===== src/rtl/uart_pkg.sv =====
// uart_pkg: shared definitions for the buffered UART transmitter.
//   - baud rate table and divisor function (clock / rate, truncated)
//   - transmitter FSM state encoding
//   - frame length and status-register bit positions
//   - frame builder (start, data LSB-first, optional parity, stop/pad)
package uart_pkg;

    localparam int unsigned FRAME_BITS = 11;

    // Bit positions inside the status byte {4'b0, busy, overflow, full, empty}
    localparam int unsigned STAT_EMPTY    = 0;
    localparam int unsigned STAT_FULL     = 1;
    localparam int unsigned STAT_OVERFLOW = 2;
    localparam int unsigned STAT_BUSY     = 3;

    typedef enum logic [1:0] {
        IDLE  = 2'd0,
        LOAD  = 2'd1,
        SHIFT = 2'd2
    } tx_state_t;

    function automatic int unsigned baud_rate(input logic [3:0] sel);
        case (sel)
            4'd0:    return 300;
            4'd1:    return 1200;
            4'd2:    return 2400;
            4'd3:    return 4800;
            4'd4:    return 9600;
            4'd5:    return 19200;
            4'd6:    return 38400;
            4'd7:    return 57600;
            4'd8:    return 115200;
            4'd9:    return 230400;
            4'd10:   return 460800;
            default: return 921600;
        endcase
    endfunction

    // Clocks per bit; clamped to 1 so a slow clock never yields a zero period.
    function automatic int unsigned baud_divisor(input int unsigned clk_hz,
                                                 input logic [3:0]  sel);
        int unsigned q;
        q = clk_hz / baud_rate(sel);
        return (q == 0) ? 1 : q;
    endfunction

    // Frame bit 0 goes out first. Unused trailing positions stay 1 so every
    // frame is the same length regardless of data width and parity.
    function automatic logic [FRAME_BITS-1:0] build_frame(input logic [7:0] d,
                                                          input logic       eight,
                                                          input logic       pen,
                                                          input logic       ohel);
        logic [FRAME_BITS-1:0] f;
        f    = '1;
        f[0] = 1'b0;
        if (eight) begin
            f[8:1] = d;
            if (pen) f[9] = (^d) ^ ohel;
        end else begin
            f[7:1] = d[6:0];
            if (pen) f[8] = (^d[6:0]) ^ ohel;
        end
        return f;
    endfunction

endpackage


===== src/rtl/sync_fifo.sv =====
// sync_fifo: single-clock FIFO with registered occupancy count.
//   clk, reset     : clock, synchronous active-high reset (pointers/count)
//   push, wdata    : write request and data; accepted when not full, or when
//                    a pop happens in the same cycle
//   pop, rdata     : read request and head-of-queue data (combinational)
//   full, empty    : derived from count, so they move on the same edge as
//                    the push/pop that changes them
//   count          : occupancy, 0..DEPTH
module sync_fifo #(
    parameter int unsigned WIDTH = 8,
    parameter int unsigned DEPTH = 8
) (
    input  logic                     clk,
    input  logic                     reset,
    input  logic                     push,
    input  logic [WIDTH-1:0]         wdata,
    input  logic                     pop,
    output logic [WIDTH-1:0]         rdata,
    output logic                     full,
    output logic                     empty,
    output logic [$clog2(DEPTH):0]   count
);

    localparam int unsigned AW = $clog2(DEPTH);
    localparam int unsigned CW = AW + 1;

    logic [WIDTH-1:0] mem [DEPTH];
    logic [AW-1:0]    wr_ptr;
    logic [AW-1:0]    rd_ptr;
    logic             do_push;
    logic             do_pop;

    assign empty   = (count == '0);
    assign full    = (count == CW'(DEPTH));
    assign do_pop  = pop && !empty;
    // A push into a full FIFO still lands when the head leaves this cycle.
    assign do_push = push && (!full || do_pop);
    assign rdata   = mem[rd_ptr];

    always_ff @(posedge clk) begin
        if (reset) begin
            wr_ptr <= '0;
            rd_ptr <= '0;
            count  <= '0;
        end else begin
            if (do_push) wr_ptr <= wr_ptr + AW'(1);
            if (do_pop)  rd_ptr <= rd_ptr + AW'(1);
            case ({do_push, do_pop})
                2'b10:   count <= count + CW'(1);
                2'b01:   count <= count - CW'(1);
                default: count <= count;
            endcase
        end
    end

    always_ff @(posedge clk) begin
        if (do_push) mem[wr_ptr] <= wdata;
    end

endmodule


===== src/rtl/uart_tx_fifo.sv =====
// uart_tx_fifo: buffered UART transmitter on a port-mapped bus.
//   clk, reset     : clock, synchronous active-high reset
//   eight          : 1 = 8 data bits, 0 = 7 data bits
//   pen, ohel      : parity enable, parity sense (1 = odd)
//   baud           : baud-rate select (0..15)
//   write_strobe   : with port_id == TX_PORT pushes out_port into the FIFO
//   read_strobe    : with port_id == STAT_PORT clears the overflow flag
//   port_id        : port address
//   out_port       : write data
//   tx             : serial output, idle high
//   data           : status {4'b0, busy, overflow, full, empty}
//   tx_done        : one-cycle pulse after the last bit-time of each frame
module uart_tx_fifo
    import uart_pkg::*;
#(
    parameter int unsigned CLK_HZ    = 50_000_000,
    parameter int unsigned DEPTH     = 8,
    parameter logic [15:0] TX_PORT   = 16'h0000,
    parameter logic [15:0] STAT_PORT = 16'h0001
) (
    input  logic        clk,
    input  logic        reset,
    input  logic        eight,
    input  logic        pen,
    input  logic        ohel,
    input  logic [3:0]  baud,
    input  logic        write_strobe,
    input  logic        read_strobe,
    input  logic [15:0] port_id,
    input  logic [7:0]  out_port,
    output logic        tx,
    output logic [7:0]  data,
    output logic        tx_done
);

    localparam int unsigned DIV_MAX = baud_divisor(CLK_HZ, 4'd0);
    localparam int unsigned DIV_W   = (DIV_MAX < 2) ? 1 : $clog2(DIV_MAX + 1);
    localparam int unsigned CNT_W   = $clog2(DEPTH) + 1;

    tx_state_t             state;
    logic                  busy;
    logic                  overflow;
    logic                  push_req;
    logic                  stat_rd;
    logic                  pop_req;

    logic [7:0]            fifo_rdata;
    logic                  fifo_full;
    logic                  fifo_empty;
    logic [CNT_W-1:0]      fifo_count;

    logic [7:0]            byte_lat;
    logic                  eight_lat;
    logic                  pen_lat;
    logic                  ohel_lat;
    logic [DIV_W-1:0]      div_lat;
    logic [DIV_W-1:0]      baud_cnt;
    logic [3:0]            bit_cnt;
    logic [FRAME_BITS-1:0] frame_cur;
    logic [DIV_W-1:0]      div_table [16];

    // Divisors are elaboration-time constants; baud only selects among them.
    for (genvar g = 0; g < 16; g++) begin : g_div
        localparam logic [DIV_W-1:0] DIV = DIV_W'(baud_divisor(CLK_HZ, 4'(g)));
        assign div_table[g] = DIV;
    end

    assign push_req = write_strobe && (port_id == TX_PORT);
    assign stat_rd  = read_strobe  && (port_id == STAT_PORT);
    assign pop_req  = (state == LOAD);
    assign busy     = (state != IDLE);

    sync_fifo #(
        .WIDTH (8),
        .DEPTH (DEPTH)
    ) u_fifo (
        .clk   (clk),
        .reset (reset),
        .push  (push_req),
        .wdata (out_port),
        .pop   (pop_req),
        .rdata (fifo_rdata),
        .full  (fifo_full),
        .empty (fifo_empty),
        .count (fifo_count)
    );

    assert property (@(posedge clk) disable iff (reset) fifo_count <= CNT_W'(DEPTH));

    // The frame is held as its latched byte plus configuration and rebuilt
    // combinationally; this is equivalent to latching the 11 frame bits.
    always_comb begin
        frame_cur = build_frame(byte_lat, eight_lat, pen_lat, ohel_lat);
    end

    always_ff @(posedge clk) begin
        if (reset) begin
            state     <= IDLE;
            tx        <= 1'b1;
            tx_done   <= 1'b0;
            byte_lat  <= '0;
            eight_lat <= 1'b0;
            pen_lat   <= 1'b0;
            ohel_lat  <= 1'b0;
            div_lat   <= '0;
            baud_cnt  <= '0;
            bit_cnt   <= '0;
        end else begin
            tx_done <= 1'b0;
            case (state)
                IDLE: begin
                    tx <= 1'b1;
                    if (!fifo_empty) state <= LOAD;
                end
                LOAD: begin
                    byte_lat  <= fifo_rdata;
                    eight_lat <= eight;
                    pen_lat   <= pen;
                    ohel_lat  <= ohel;
                    div_lat   <= div_table[baud];
                    baud_cnt  <= '0;
                    bit_cnt   <= '0;
                    tx        <= 1'b0;   // start bit
                    state     <= SHIFT;
                end
                SHIFT: begin
                    if (baud_cnt == div_lat - DIV_W'(1)) begin
                        baud_cnt <= '0;
                        if (bit_cnt == 4'(FRAME_BITS - 1)) begin
                            tx      <= 1'b1;
                            tx_done <= 1'b1;
                            state   <= fifo_empty ? IDLE : LOAD;
                        end else begin
                            bit_cnt <= bit_cnt + 4'd1;
                            tx      <= frame_cur[bit_cnt + 4'd1];
                        end
                    end else begin
                        baud_cnt <= baud_cnt + DIV_W'(1);
                    end
                end
                default: begin
                    state <= IDLE;
                    tx    <= 1'b1;
                end
            endcase
        end
    end

    // A push dropped on a full FIFO takes priority over a status-read clear.
    always_ff @(posedge clk) begin
        if (reset) begin
            overflow <= 1'b0;
        end else if (push_req && fifo_full && !pop_req) begin
            overflow <= 1'b1;
        end else if (stat_rd) begin
            overflow <= 1'b0;
        end
    end

    always_comb begin
        data                = '0;
        data[STAT_BUSY]     = busy;
        data[STAT_OVERFLOW] = overflow;
        data[STAT_FULL]     = fifo_full;
        data[STAT_EMPTY]    = fifo_empty;
    end

endmodule


===== config.mk =====
export PLATFORM = asap7
export DESIGN_NAME = uart_tx_fifo
export DESIGN_NICKNAME = d
export VERILOG_FILES = /design/src/rtl/uart_pkg.sv /design/src/rtl/sync_fifo.sv /design/src/rtl/uart_tx_fifo.sv
export SDC_FILE = /design/constraint.sdc
export NUM_CORES = 1
export LEC_CHECK = 0
export BUFFER_PORTS_ARGS = -buffer_cell BUFx2_ASAP7_75t_R
export CAP_MARGIN = 15
export CORE_MARGIN = 2
export CORE_UTILIZATION = 40
export CORNER = BC
export DETAILED_ROUTE_END_ITERATION = 12
export GPL_ROUTABILITY_DRIVEN = 0
export MAX_ROUTING_LAYER = M5
export PLACE_DENSITY = 0.6
export SLEW_MARGIN = 25
export SYNTH_ARGS = -nofsm -noshare
export SYNTH_HDL_FRONTEND = slang
export SYNTH_SLANG_ARGS = --single-unit

===== constraint.sdc =====
# times in ps, capacitances in fF
create_clock -name clk -period 430 [get_ports clk]
set_input_delay 21.5 -clock clk [delete_from_list [all_inputs] [get_ports clk]]
set_output_delay 21.5 -clock clk [all_outputs]
set_load 3 [all_outputs]

; ---- After elaboration in Yosys (flattened, before gate mapping)
; Memory sizes are Yosys's and may differ from the RTL's. A register that Yosys moved wholly into a read port is not among the register bits.
; Index checks and enable logic that the tools add are counted.
[op_classes]
magnitude_cmp = 1
n_reduce_logical = 22
bitwise_logic = 5
addsub = 7
muxes = 25
eq_ne = 12
[op_table]
columns = cell, count
row1 = 18-bit case mux with 2 select lines, 1
row2 = "18-bit by 1-bit adder with 18-bit output, second input constant", 1
row3 = 18-bit equality test, 1
row4 = 18-bit 2-to-1 mux, 1
row5 = "18-bit by 1-bit subtractor with 18-bit output, second input constant", 1
row6 = "16-bit by 1-bit equality test with 1-bit output, second input constant", 1
row7 = 16-bit logical NOT, 1
row8 = 4-bit case mux with 2 select lines, 2
row9 = 1-bit 2-to-1 mux, 12
row10 = "4-bit by 1-bit adder with 4-bit output, second input constant", 2
row11 = "4-bit equality test, second input constant", 2
row12 = 4-bit 2-to-1 mux, 2
row13 = 8-bit 2-to-1 mux, 1
row14 = "2-bit inequality test, second input constant", 4
row15 = 2-bit nonzero test, 4
row16 = 8-bit parity, 1
row17 = 7-bit parity, 1
row18 = "3-bit by 1-bit adder with 3-bit output, second input constant", 2
row19 = 1-bit logical AND, 6
row20 = 2-bit 2-to-1 mux, 3
row21 = 2-bit case mux with 3 select lines, 1
row22 = 3-bit AND reduction, 2
row23 = "4-bit by 5-bit less-than comparator with 1-bit output, second input constant", 1
row24 = 4-bit NOT with 5-bit output, 1
row25 = other kinds (12), 18
[totals]
inputBits = 35
out_inout_bits = 10
romBits = 288
ram_bits = 64
word_cells = 86
n_memories = 2
register_bits = 40
[mem_list]
columns = name, words, word_bits, rd, rd_clocked_by_memory_dff, write_ports, line
row1 = (no name shown), 16, 18, 1, 1, 0, uart_tx_fifo.sv:120  ; div_lat <= div_table[baud];
row2 = u_fifo.mem, 8, 8, 1, 1, 1, sync_fifo.sv:27  ; logic [WIDTH-1:0] mem [DEPTH];

; ---- Depth between registers and ports, before layout
; Gate-level depths: netlist (run 1).
[logic_depth]
depth_word = 9
mapped_depth = 11
mapped_depth_nobuf = 10

; ---- Modules after synthesis
; From an unflattened synthesis (run 1), not the netlist that was laid out.
[hier_totals]
hier_cells = 881
hier_area_um2 = 108.096
[modules_own_cells]
columns = module, cells_each, instances, seq_area_each_um2, area_per_inst_um2
row1 = sync_fifo, 451, 1, 22.453, 54.850
row2 = uart_tx_fifo, 430, 1, 16.038, 53.246

; ---- Worst setup path after synthesis (run 1)
; No wires, ideal clock.
[synth_path]
path_type = reg2reg
start = register div_lat[0]
end = register bit_cnt[2]
path_stages_with_launch = 10
synth_period_minus_slack_ps = 296.0
setup_ps = 15.2
n_path_buf = 1
slack_ps = 134.0
arrival_time_ps = 280.8
required_time_ps = 414.8
cell_sequence = DFFHQNx1 AND4x2 BUFx6f AND5x1 XNOR2x2 OR3x2 OAI21x1 AND4x2 AND5x2 OA31x2
[synth_via]
elab_chain_len = 4
[synth_rtl]
columns = item, line
row1 = start: declaration, uart_tx_fifo.sv:56  ; logic [DIV_W-1:0] div_lat;
row2 = 18-bit by 1-bit subtractor with 18-bit output, uart_tx_fifo.sv:127  ; if (baud_cnt == div_lat - DIV_W'(1)) begin
row3 = 18-bit equality test, uart_tx_fifo.sv:127
row4 = 2-bit inequality test (no line), n/a
row5 = 3-bit AND reduction (no line), n/a
row6 = end signal: assignment, uart_tx_fifo.sv:134  ; bit_cnt <= bit_cnt + 4'd1;
row7 = end: declaration, uart_tx_fifo.sv:58  ; logic [3:0] bit_cnt;
; No other way between the ends.
; A chain may end at the register's enable or synchronous reset.

; ---- Worst setup path in the final report (run 1)
[layout_path]
start = register div_lat[0]
end = register baud_cnt[12]
[layout_via]
elab_chain_len = 4
[layout_rtl]
columns = item, line
row1 = 18-bit by 1-bit subtractor with 18-bit output, uart_tx_fifo.sv:127
row2 = 18-bit equality test, uart_tx_fifo.sv:127
row3 = 18-bit 2-to-1 mux, uart_tx_fifo.sv:127
row4 = 18-bit case mux with 2 select lines, uart_tx_fifo.sv:110  ; case (state)
row5 = end signal: assignment, uart_tx_fifo.sv:138  ; baud_cnt <= baud_cnt + DIV_W'(1);
row6 = end: declaration, uart_tx_fifo.sv:57  ; logic [DIV_W-1:0] baud_cnt;
; No other way between the ends.

==> flow_summary.ini, run 1 <==
[sta]
max_slew_margin_pct = 49.6
slew_viol_final = 0
clock_skew_ps = 5.64
fin_crit_ps = 309
finalCritPeriodShare_pct = 71.9
setup_viol_count_final = 0
grt_setup_unrepaired = no
fin_ws_ps = 121
worst_slew_pin_slew_ps = 161
finalHoldViolCount = 0
fmax_mhz = 3240
tns_ps = 0

[power_and_ir_drop]
total_power_mw = 1.05
leakage_nw = 82.0
power_density_mw_per_mm2 = 8940
ir_worst_vdd_mv = 5.24

[global_routing]
grt_max_degree = 35
grt_pass1_wl_mm = 3.13
grt_usage_pct = 7.53
grt-ovfl-total = 0
grt_pass1_vias = 6279

[routing]
drtAntennaViolNets = 0
wl_m4_um = 116
totalWireLength_mm = 1.96
wl_m3_um = 885
dr.first_iter.drc_count = 220
vias_per_cell = 6.90
routedWlPerCell_um = 1.95
drt-pass1-iter-count = 3
wl_m2_um = 922
drc = 0
vias = 6945

[cells_and_area]
final_area_um2 = 118
area_growth_pct = 11.3
fillers = 1296
layout_common_cells = DFFHQNx1, NAND2x1, OA21x2, INVx1, BUFx2
post-route-util_pct = 45.6
diodes = 0
nNetsFinal = 912
final_common_cell = DFFHQNx1
final_layout_size_suffix_gt1_share_pct = 39.6

[die]
core_area_um2 = 258
fp-row-count = 59
die_w_um = 20.3
start_util_pct = 41.0
dieArea_um2 = 411
die_h_um = 20.3
ios = 45

[cts]
clkLatencyLatePin_ps = 64
tritoncts = done
cts_max_path_buffers = 2
path_clk_slew_ps = 13
cts_made_buffers = 17
root_buffer = BUFx4
htreeDepth = 4
cts.sinks = 129

[min_path]
hold_path.class = in -> reg

[worst_setup_path]
crit_chain = AND4x2, AND5x1, XNOR2x2, OR5x1, OR4x1, AND3x2, AND5x1, AO21x1
slowest_delay_ps = 54
critPathKind = reg -> reg
path_max_fanout = 18
crit_arrival_ps = 368
crit_path_end_kind = register
cp_data_required_time_ps = 489
cp-start-kind = register
timing.critical_path.mode_cell = AND5x1
crit_slowest_cell = DFFHQNx1

[synth]
synth.avg_cell_area_um2 = 0.125
synth_async_sr_flop_share_pct = 0
syn_area_um2 = 106
synth-seq-area-share_pct = 35.5
yosysUniqueCellTypes = 42
syn_inst = 844
yosys_warnings = 1
synth-seq-cells = 129
ys.flop_type = DFFHQNx1

[placement]
portBuffers = 40
place_hpwl_mm = 1.39
placed_cell_area_um2 = 108
place_ws_ps = 123

[flow_run]
drv_cap = 0

[run_status]
outcome = completed
-- report_power, final --
group / internal, mW / switching [mW]
logic: 0.0159 / 0.0190
clock network: 0.314 / 0.252
registers: 0.451 / 0.0000110
total: 0.781 / 0.271
-- metal layers --
| metal | track usage (%) | vias to the layer above | part of all wire, % |
|---|---|---|---|
| M1 | - | 2918 | - |
| M7 | - | - | 0 |
| M6 | - | 0 | 0 |
| M4 | 2.09 | 26 | 5.9 |
| M3 | 10.5 | 194 | 45 |
| M5 | 1.33 | 0 | 1.8 |
| M2 | 14.3 | 3807 | 47 |
-- state kept, by name, indices dropped and copies added, names as in the netlist, 2 cells and up --
| name | count |
|---|---|
| div_lat | 17 |
| u_fifo.count | 4 |
| u_fifo.wr_ptr | 3 |
| state | 2 |
| bit_cnt | 4 |
| byte_lat | 8 |
| u_fifo.rd_ptr | 3 |
| u_fifo.mem | 64 |
| baud_cnt | 18 |
-- repair_timing --
item	CTS	global route
hold buffers	26	1
gates resized for setup	0	0
setup buffers	0	0
hold endpoints to repair	79	1
setup endpoints to repair	0	0
-- worst max-delay path, delay by kind of cell, from the launching register on --
| kind | cells | cell delay (ps) |
|---|---|---|
| compound gates | 1 | 16 |
| xor+xnor | 1 | 26 |
| flops | 1 | 54 |
| simple gates | 6 | 205 |
-- cell type report --
type	count	area [um^2]	share of cell area, %
Clock buffer	19	4.24	3.60
Clock inverter	13	3.54	3.01
Inverter	73	3.19	2.71
Multi-Input combinational cell	580	60.3	51.2
Sequential cell	129	37.6	31.9
Tap cell	118	3.44	2.92
Tie cell	4	0.175	0.149
Timing Repair Buffer	71	5.23	4.45
-- Yosys cell counts, types with 12 or more instances --
cell type	count	area (um^2)
AND2x2	50	4.37
AND3x1	23	2.01
AO21x1	53	4.64
BUFx2	56	4.08
DFFHQNx1	129	37.6
INVx1	73	3.19
NAND2x1	109	9.54
NOR2x1	27	2.36
OA211x2	40	4.67
OA21x2	90	9.19
OR2x2	12	1.05
OR3x1	41	3.59
OR4x1	13	1.33
XNOR2x2	32	5.13
-- logic make-up after synthesis --
group	Yosys count	share of synthesized area [%]
compound gates	223	22.8
xor+xnor	44	6.68
fa+ha+maj	1	0.193
buf+inv	134	7.43
flops	129	35.5
other cells	1	0.0413
simple gates	312	27.3
-- metrics by stage --
stage,cells,hold WS [ps]
floorplan,847,27.1
global placement,948,44.1
detailed placement,948,44.2
CTS,1006,0.0891
global route,1007,0.859
finish,1007,3.68
-- final timing paths --
path | slack (ps) | depth (start not counted) | end | start
setup / recovery | 121 | 8 | baud_cnt[12] | div_lat[0]
hold / removal | 4 | 4 | div_lat[7] | baud[2]
setup reg to reg | 121 | 8 | baud_cnt[12] | div_lat[0]
hold reg to reg | 44 | 2 | u_fifo.mem[2][7] | u_fifo.mem[2][7]
(Power assumes the default switching activity.)
==> run 2, diff against run 1 <==
- clock period: 430 -> 319 ps (I/O delays scaled with it)
==> run 2 against run 1 <==
Cell count is 3.4% higher. Combinational power is 45% higher. Clock power grew 27%. Final area rose by 2.1%. Non-clock buffer count grew 34. Register-to-register slack got worse by 100 ps. Clock skew fell by 0.44 ps. Critical path depth did not move. Critical endpoint unchanged. Maximum frequency grew 3.6%. Routed wire length is 1.1% higher. Die area unchanged. Highest routed layer unchanged. Utilization up 0.97 points.
==> flow_summary.ini, run 2 (same netlist as run 1, synthesis figures left out) <==
[run_status]
outcome = completed

[routing]
totalWireLength_mm = 1.98
dr.first_iter.drc_count = 174
drt-pass1-iter-count = 4
drc = 0
drtAntennaViolNets = 0
vias_per_cell = 6.85
vias = 7133
routedWlPerCell_um = 1.90

[sta]
tns_ps = 0
slew_viol_final = 0
fin_ws_ps = 20.9
finalCritPeriodShare_pct = 93.5
setup_viol_count_final = 0
whs_ps = 1.30
fin_crit_ps = 298
finalHoldViolCount = 0
grt_setup_unrepaired = no
worst_slew_pin_slew_ps = 114
fmax_mhz = 3350
max_slew_margin_pct = 64.4
clock_skew_ps = 5.20

[cts]
cts_max_path_buffers = 2
tritoncts = done
cts.sinks = 129
cts_made_buffers = 17
path_clk_slew_ps = 13
clkLatencyLatePin_ps = 64
cts_resized = 0
root_buffer = BUFx4
htreeDepth = 4

[cells_and_area]
top_register = u_fifo.mem
fillers = 1304
top_regs = u_fifo.mem: 64 flops, baud_cnt: 18 flops, div_lat: 17 flops
layout_common_cells = DFFHQNx1, NAND2x1, BUFx2, OA21x2, INVx1
largest_reg_flops = 64
diodes = 0
area_growth_pct = 13.6
multi_input_area_um2 = 60.3
seq_area_um2 = 37.6
nNetsFinal = 946
final_common_cell = DFFHQNx1
final_layout_size_suffix_gt1_share_pct = 41.8
finalNonFillerCells = 1041

[die]
dieArea_um2 = 411
fp-row-count = 59
core_area_um2 = 258
die_h_um = 20.3
start_util_pct = 41.0
ios = 45
die_w_um = 20.3

[power_and_ir_drop]
ir_worst_vdd_mv = 4.98
power_density_mw_per_mm2 = 11400
leakage_nw = 85.0

[global_routing]
grt_util_m4_pct = 1.91
grt_max_degree = 32
use_m3_pct = 11.0
grt-ovfl-total = 0
grtUsagem2_pct = 14.1
grt_pass1_wl_mm = 3.17
grt_pass1_vias = 6423
grt_usage_pct = 7.57
top_usage_layer = M2

[worst_setup_path]
crit_slowest_cell = DFFHQNx1
crit_chain = AND4x2, AND5x1, XNOR2x2, OR5x1, OR4x1, AND3x2, AND5x1, AO21x1
cp-start-kind = register
slowest_delay_ps = 47
critPathKind = reg -> reg
critPathTopFamily = simple AND/OR/NAND/NOR gates
path_max_fanout = 18
cp.buffers_inverters = 0
crit_arrival_ps = 356
cp_data_required_time_ps = 377
timing.critical_path.mode_cell = AND5x1
crit_path_end_kind = register
rrSetupSlack_ps = 21

[placement]
place_hpwl_mm = 1.42
placed_cells = 957
place_ws_ps = 21.7
portBuffers = 40

[min_path]
hold_path.class = in -> reg

[flow_run]
drv_cap = 0
run 2: tightest hold or removal path, cell delays in order:
cell and delay, ps:
BUFx2 10, BUFx2 31, AOI21x1 11
run 2: through the flow:
stage	total power, mW	area, um^2	util (%)
after floorplan	0.655	106	-
after global placement	0.669	109	42.2
after detailed placement	0.670	109	42.2
after CTS	1.38	120	46.6
after global routing	1.41	120	46.6
final	1.38	120	46.6
run 2: metal layers:
layer / wire length, um / vias to the layer above / part of all wire, %
M1: - / 2987 / -
M2: 928 / 3902 / 47
M3: 904 / 214 / 46
M4: 110 / 30 / 5.6
M5: 37 / 0 / 1.9
M6: 0 / 0 / 0
M7: 0 / - / 0
run 2: what timing repair did:
item / CTS / global route
setup buffers: 0 / 0
hold buffers: 51 / 1
endpoints found under the hold margin: 89 / 2
run 2: path summary, 6_finish.rpt:
check                           cells after the start                to              from
worst max register to register                      8      baud_cnt[12]        div_lat[3]
worst max-delay path                                8      baud_cnt[12]        div_lat[3]
worst min-delay path                                3        bit_cnt[0]             reset
worst min register to register                      2  u_fifo.mem[2][7]  u_fifo.mem[2][7]
run 2: cell type report:
| class | count | area share (%) |
|---|---|---|
| Timing Repair Buffer | 105 | 6.62 |
| Multi-Input combinational cell | 580 | 50.1 |
| Tie cell | 4 | 0.145 |
| Clock inverter | 14 | 3.13 |
| Clock buffer | 18 | 3.16 |
| Sequential cell | 129 | 31.3 |
| Tap cell | 118 | 2.86 |
| Inverter | 73 | 2.66 |
run 2: where the power goes:
part	switching, mW	internal (mW)	leakage (nW)
registers	0.0000140	0.608	18.6
clock network	0.334	0.383	5.20
logic	0.0265	0.0241	61.2
==> run 3, diff against run 2 <==
- RECOVER_POWER: not set -> 100
==> run 3 against run 2 <==
Clock-buffer cell count unchanged. Maximum frequency down 0.14%. Hold slack better by 0.35 ps. Worst setup slack worse by 0.43 ps. Critical path type unchanged. Largest cell class unchanged.
==> flow_summary.ini, run 3 (same netlist as run 1, synthesis figures left out) <==
[routing]
routedWlPerCell_um = 1.90
vias_per_cell = 6.88
drt-pass1-iter-count = 4
vias = 7164
totalWireLength_mm = 1.98
dr.first_iter.drc_count = 172
drc = 0
drtAntennaViolNets = 0

[worst_setup_path]
path_max_fanout = 18
slowest_delay_ps = 47
cp-start-kind = register
cp.depth = 8
cp_data_required_time_ps = 377
critPathKind = reg -> reg
crit_chain = AND4x2, AND5x1, XNOR2x2, OR5x1, OR4x1, AND3x2, AND5x1, AO21x1
ff2ff_path_depth = 8
cp.buffers_inverters = 0
crit_slowest_cell = DFFHQNx1
crit_arrival_ps = 356
rrSetupSlack_ps = 20
critPathTopFamily = simple AND/OR/NAND/NOR gates
crit_path_end_kind = register
rr_startpoint = div_lat[3]
timing.critical_path.mode_cell = AND5x1
rr_endpoint = baud_cnt[12]

[cts]
tritoncts = done
cts.sinks = 129
htreeDepth = 4
cts_made_buffers = 17
cts_max_path_buffers = 2
path_clk_slew_ps = 13
clkLatencyLatePin_ps = 64
cts_resized = 0
root_buffer = BUFx4

[cells_and_area]
top_regs = u_fifo.mem: 64 flops, baud_cnt: 18 flops, div_lat: 17 flops
final_common_cell = DFFHQNx1
final_area_um2 = 120
area_growth_pct = 13.6
post-route-util_pct = 46.6
finalNonFillerCells = 1041
fillers = 1303
top_register = u_fifo.mem
diodes = 0
layout_common_cells = DFFHQNx1, NAND2x1, BUFx2, OA21x2, INVx1
final_layout_size_suffix_gt1_share_pct = 41.7
nNetsFinal = 946
largest_reg_flops = 64

[die]
dieArea_um2 = 411
die_h_um = 20.3
start_util_pct = 41.0
fp-row-count = 59
die_w_um = 20.3
core_area_um2 = 258
ios = 45

[min_path]
hold_start = reset
worstHoldPathCells = 3
hold_path_end = bit_cnt[0]
hold_path.class = in -> reg

[placement]
place_ws_ps = 21.7
place_hpwl_mm = 1.42
placed_cell_area_um2 = 109
portBuffers = 40
placed_cells = 957

[power_and_ir_drop]
ir_worst_vdd_mv = 4.97
p_sw_uw = 360
clkPwrFrac_pct = 52.1
total_power_mw = 1.38
sw_frac_of_total_pct = 26.2
power_density_mw_per_mm2 = 11400
leakage_nw = 84.9
power_frac_seq_pct = 44.2
pwr-share-comb_pct = 3.7
p_int_mw = 1.02

[global_routing]
grt_max_degree = 32
grt-ovfl-total = 0
grt_pass1_wl_mm = 3.17
grt_usage_pct = 7.57
grt_pass1_vias = 6423

[sta]
tns_ps = 0
clock_skew_ps = 5.95
setup_viol_count_final = 0
worst_slew_pin_slew_ps = 115
whs_ps = 1.65
fmax_mhz = 3350
grt_setup_unrepaired = no
slew_viol_final = 0
fin_crit_ps = 299
finalCritPeriodShare_pct = 93.6
max_slew_margin_pct = 64.2
finalHoldViolCount = 0
fin_ws_ps = 20.5

[flow_run]
drv_cap = 0

[run_status]
outcome = completed
[run 3: changes by cell type in the layout (fill, tap and decap cells not counted)]
| cell | before | now |
|---|---|---|
| BUFx2 | 92 | 95 |
| BUFx3 | 11 | 8 |
| AND4x2 | 3 | 2 |
| AND4x1 | 11 | 12 |
[run 3: metal layers]
layer  vias to the layer above  track usage, %  wire length [um]
M5                           0            1.34                37
M6                           0               -                 0
M2                        3923            14.1               921
M3                         224            11.0               909
M7                           -               -                 0
M1                        2987               -                 -
M4                          30            1.91               115
[run 3: worst max path at each step]
stage | startpoint | end | slack, ps
after global placement | div_lat[3] | baud_cnt[12] | 24
after global routing | div_lat[3] | baud_cnt[12] | 15
after detailed placement | div_lat[3] | baud_cnt[12] | 22
after floorplan | div_lat[0] | bit_cnt[2] | 23
final | div_lat[3] | baud_cnt[12] | 20
after CTS | div_lat[3] | baud_cnt[12] | 23
[run 3: timing repair]
item	CTS	global route
setup buffers	0	0
hold endpoints to repair	89	2
setup endpoints to repair	0	0
hold buffers	51	1
[run 3: power groups by stage]
stage | combinational (mW) | sequential [mW] | clock [mW]
after floorplan | 0.0259 | 0.629 | 0
after global placement | 0.0402 | 0.629 | 0
after CTS | 0.0507 | 0.609 | 0.724
final | 0.0506 | 0.608 | 0.717
after global routing | 0.0534 | 0.608 | 0.747
after detailed placement | 0.0402 | 0.629 | 0
[run 3: worst min-delay path: cells and delay by family]
kind	cells	cell delay (ps)
compound gates	1	11
buf+inv	2	41
[run 3: final cells by class]
class	count	area, um^2	share of cell area (%)
Inverter	73	3.19	2.66
Sequential cell	129	37.6	31.3
Tap cell	118	3.44	2.86
Clock buffer	18	3.81	3.17
Tie cell	4	0.175	0.146
Multi-Input combinational cell	580	60.3	50.2
Clock inverter	14	3.76	3.13
Timing Repair Buffer	105	7.92	6.59
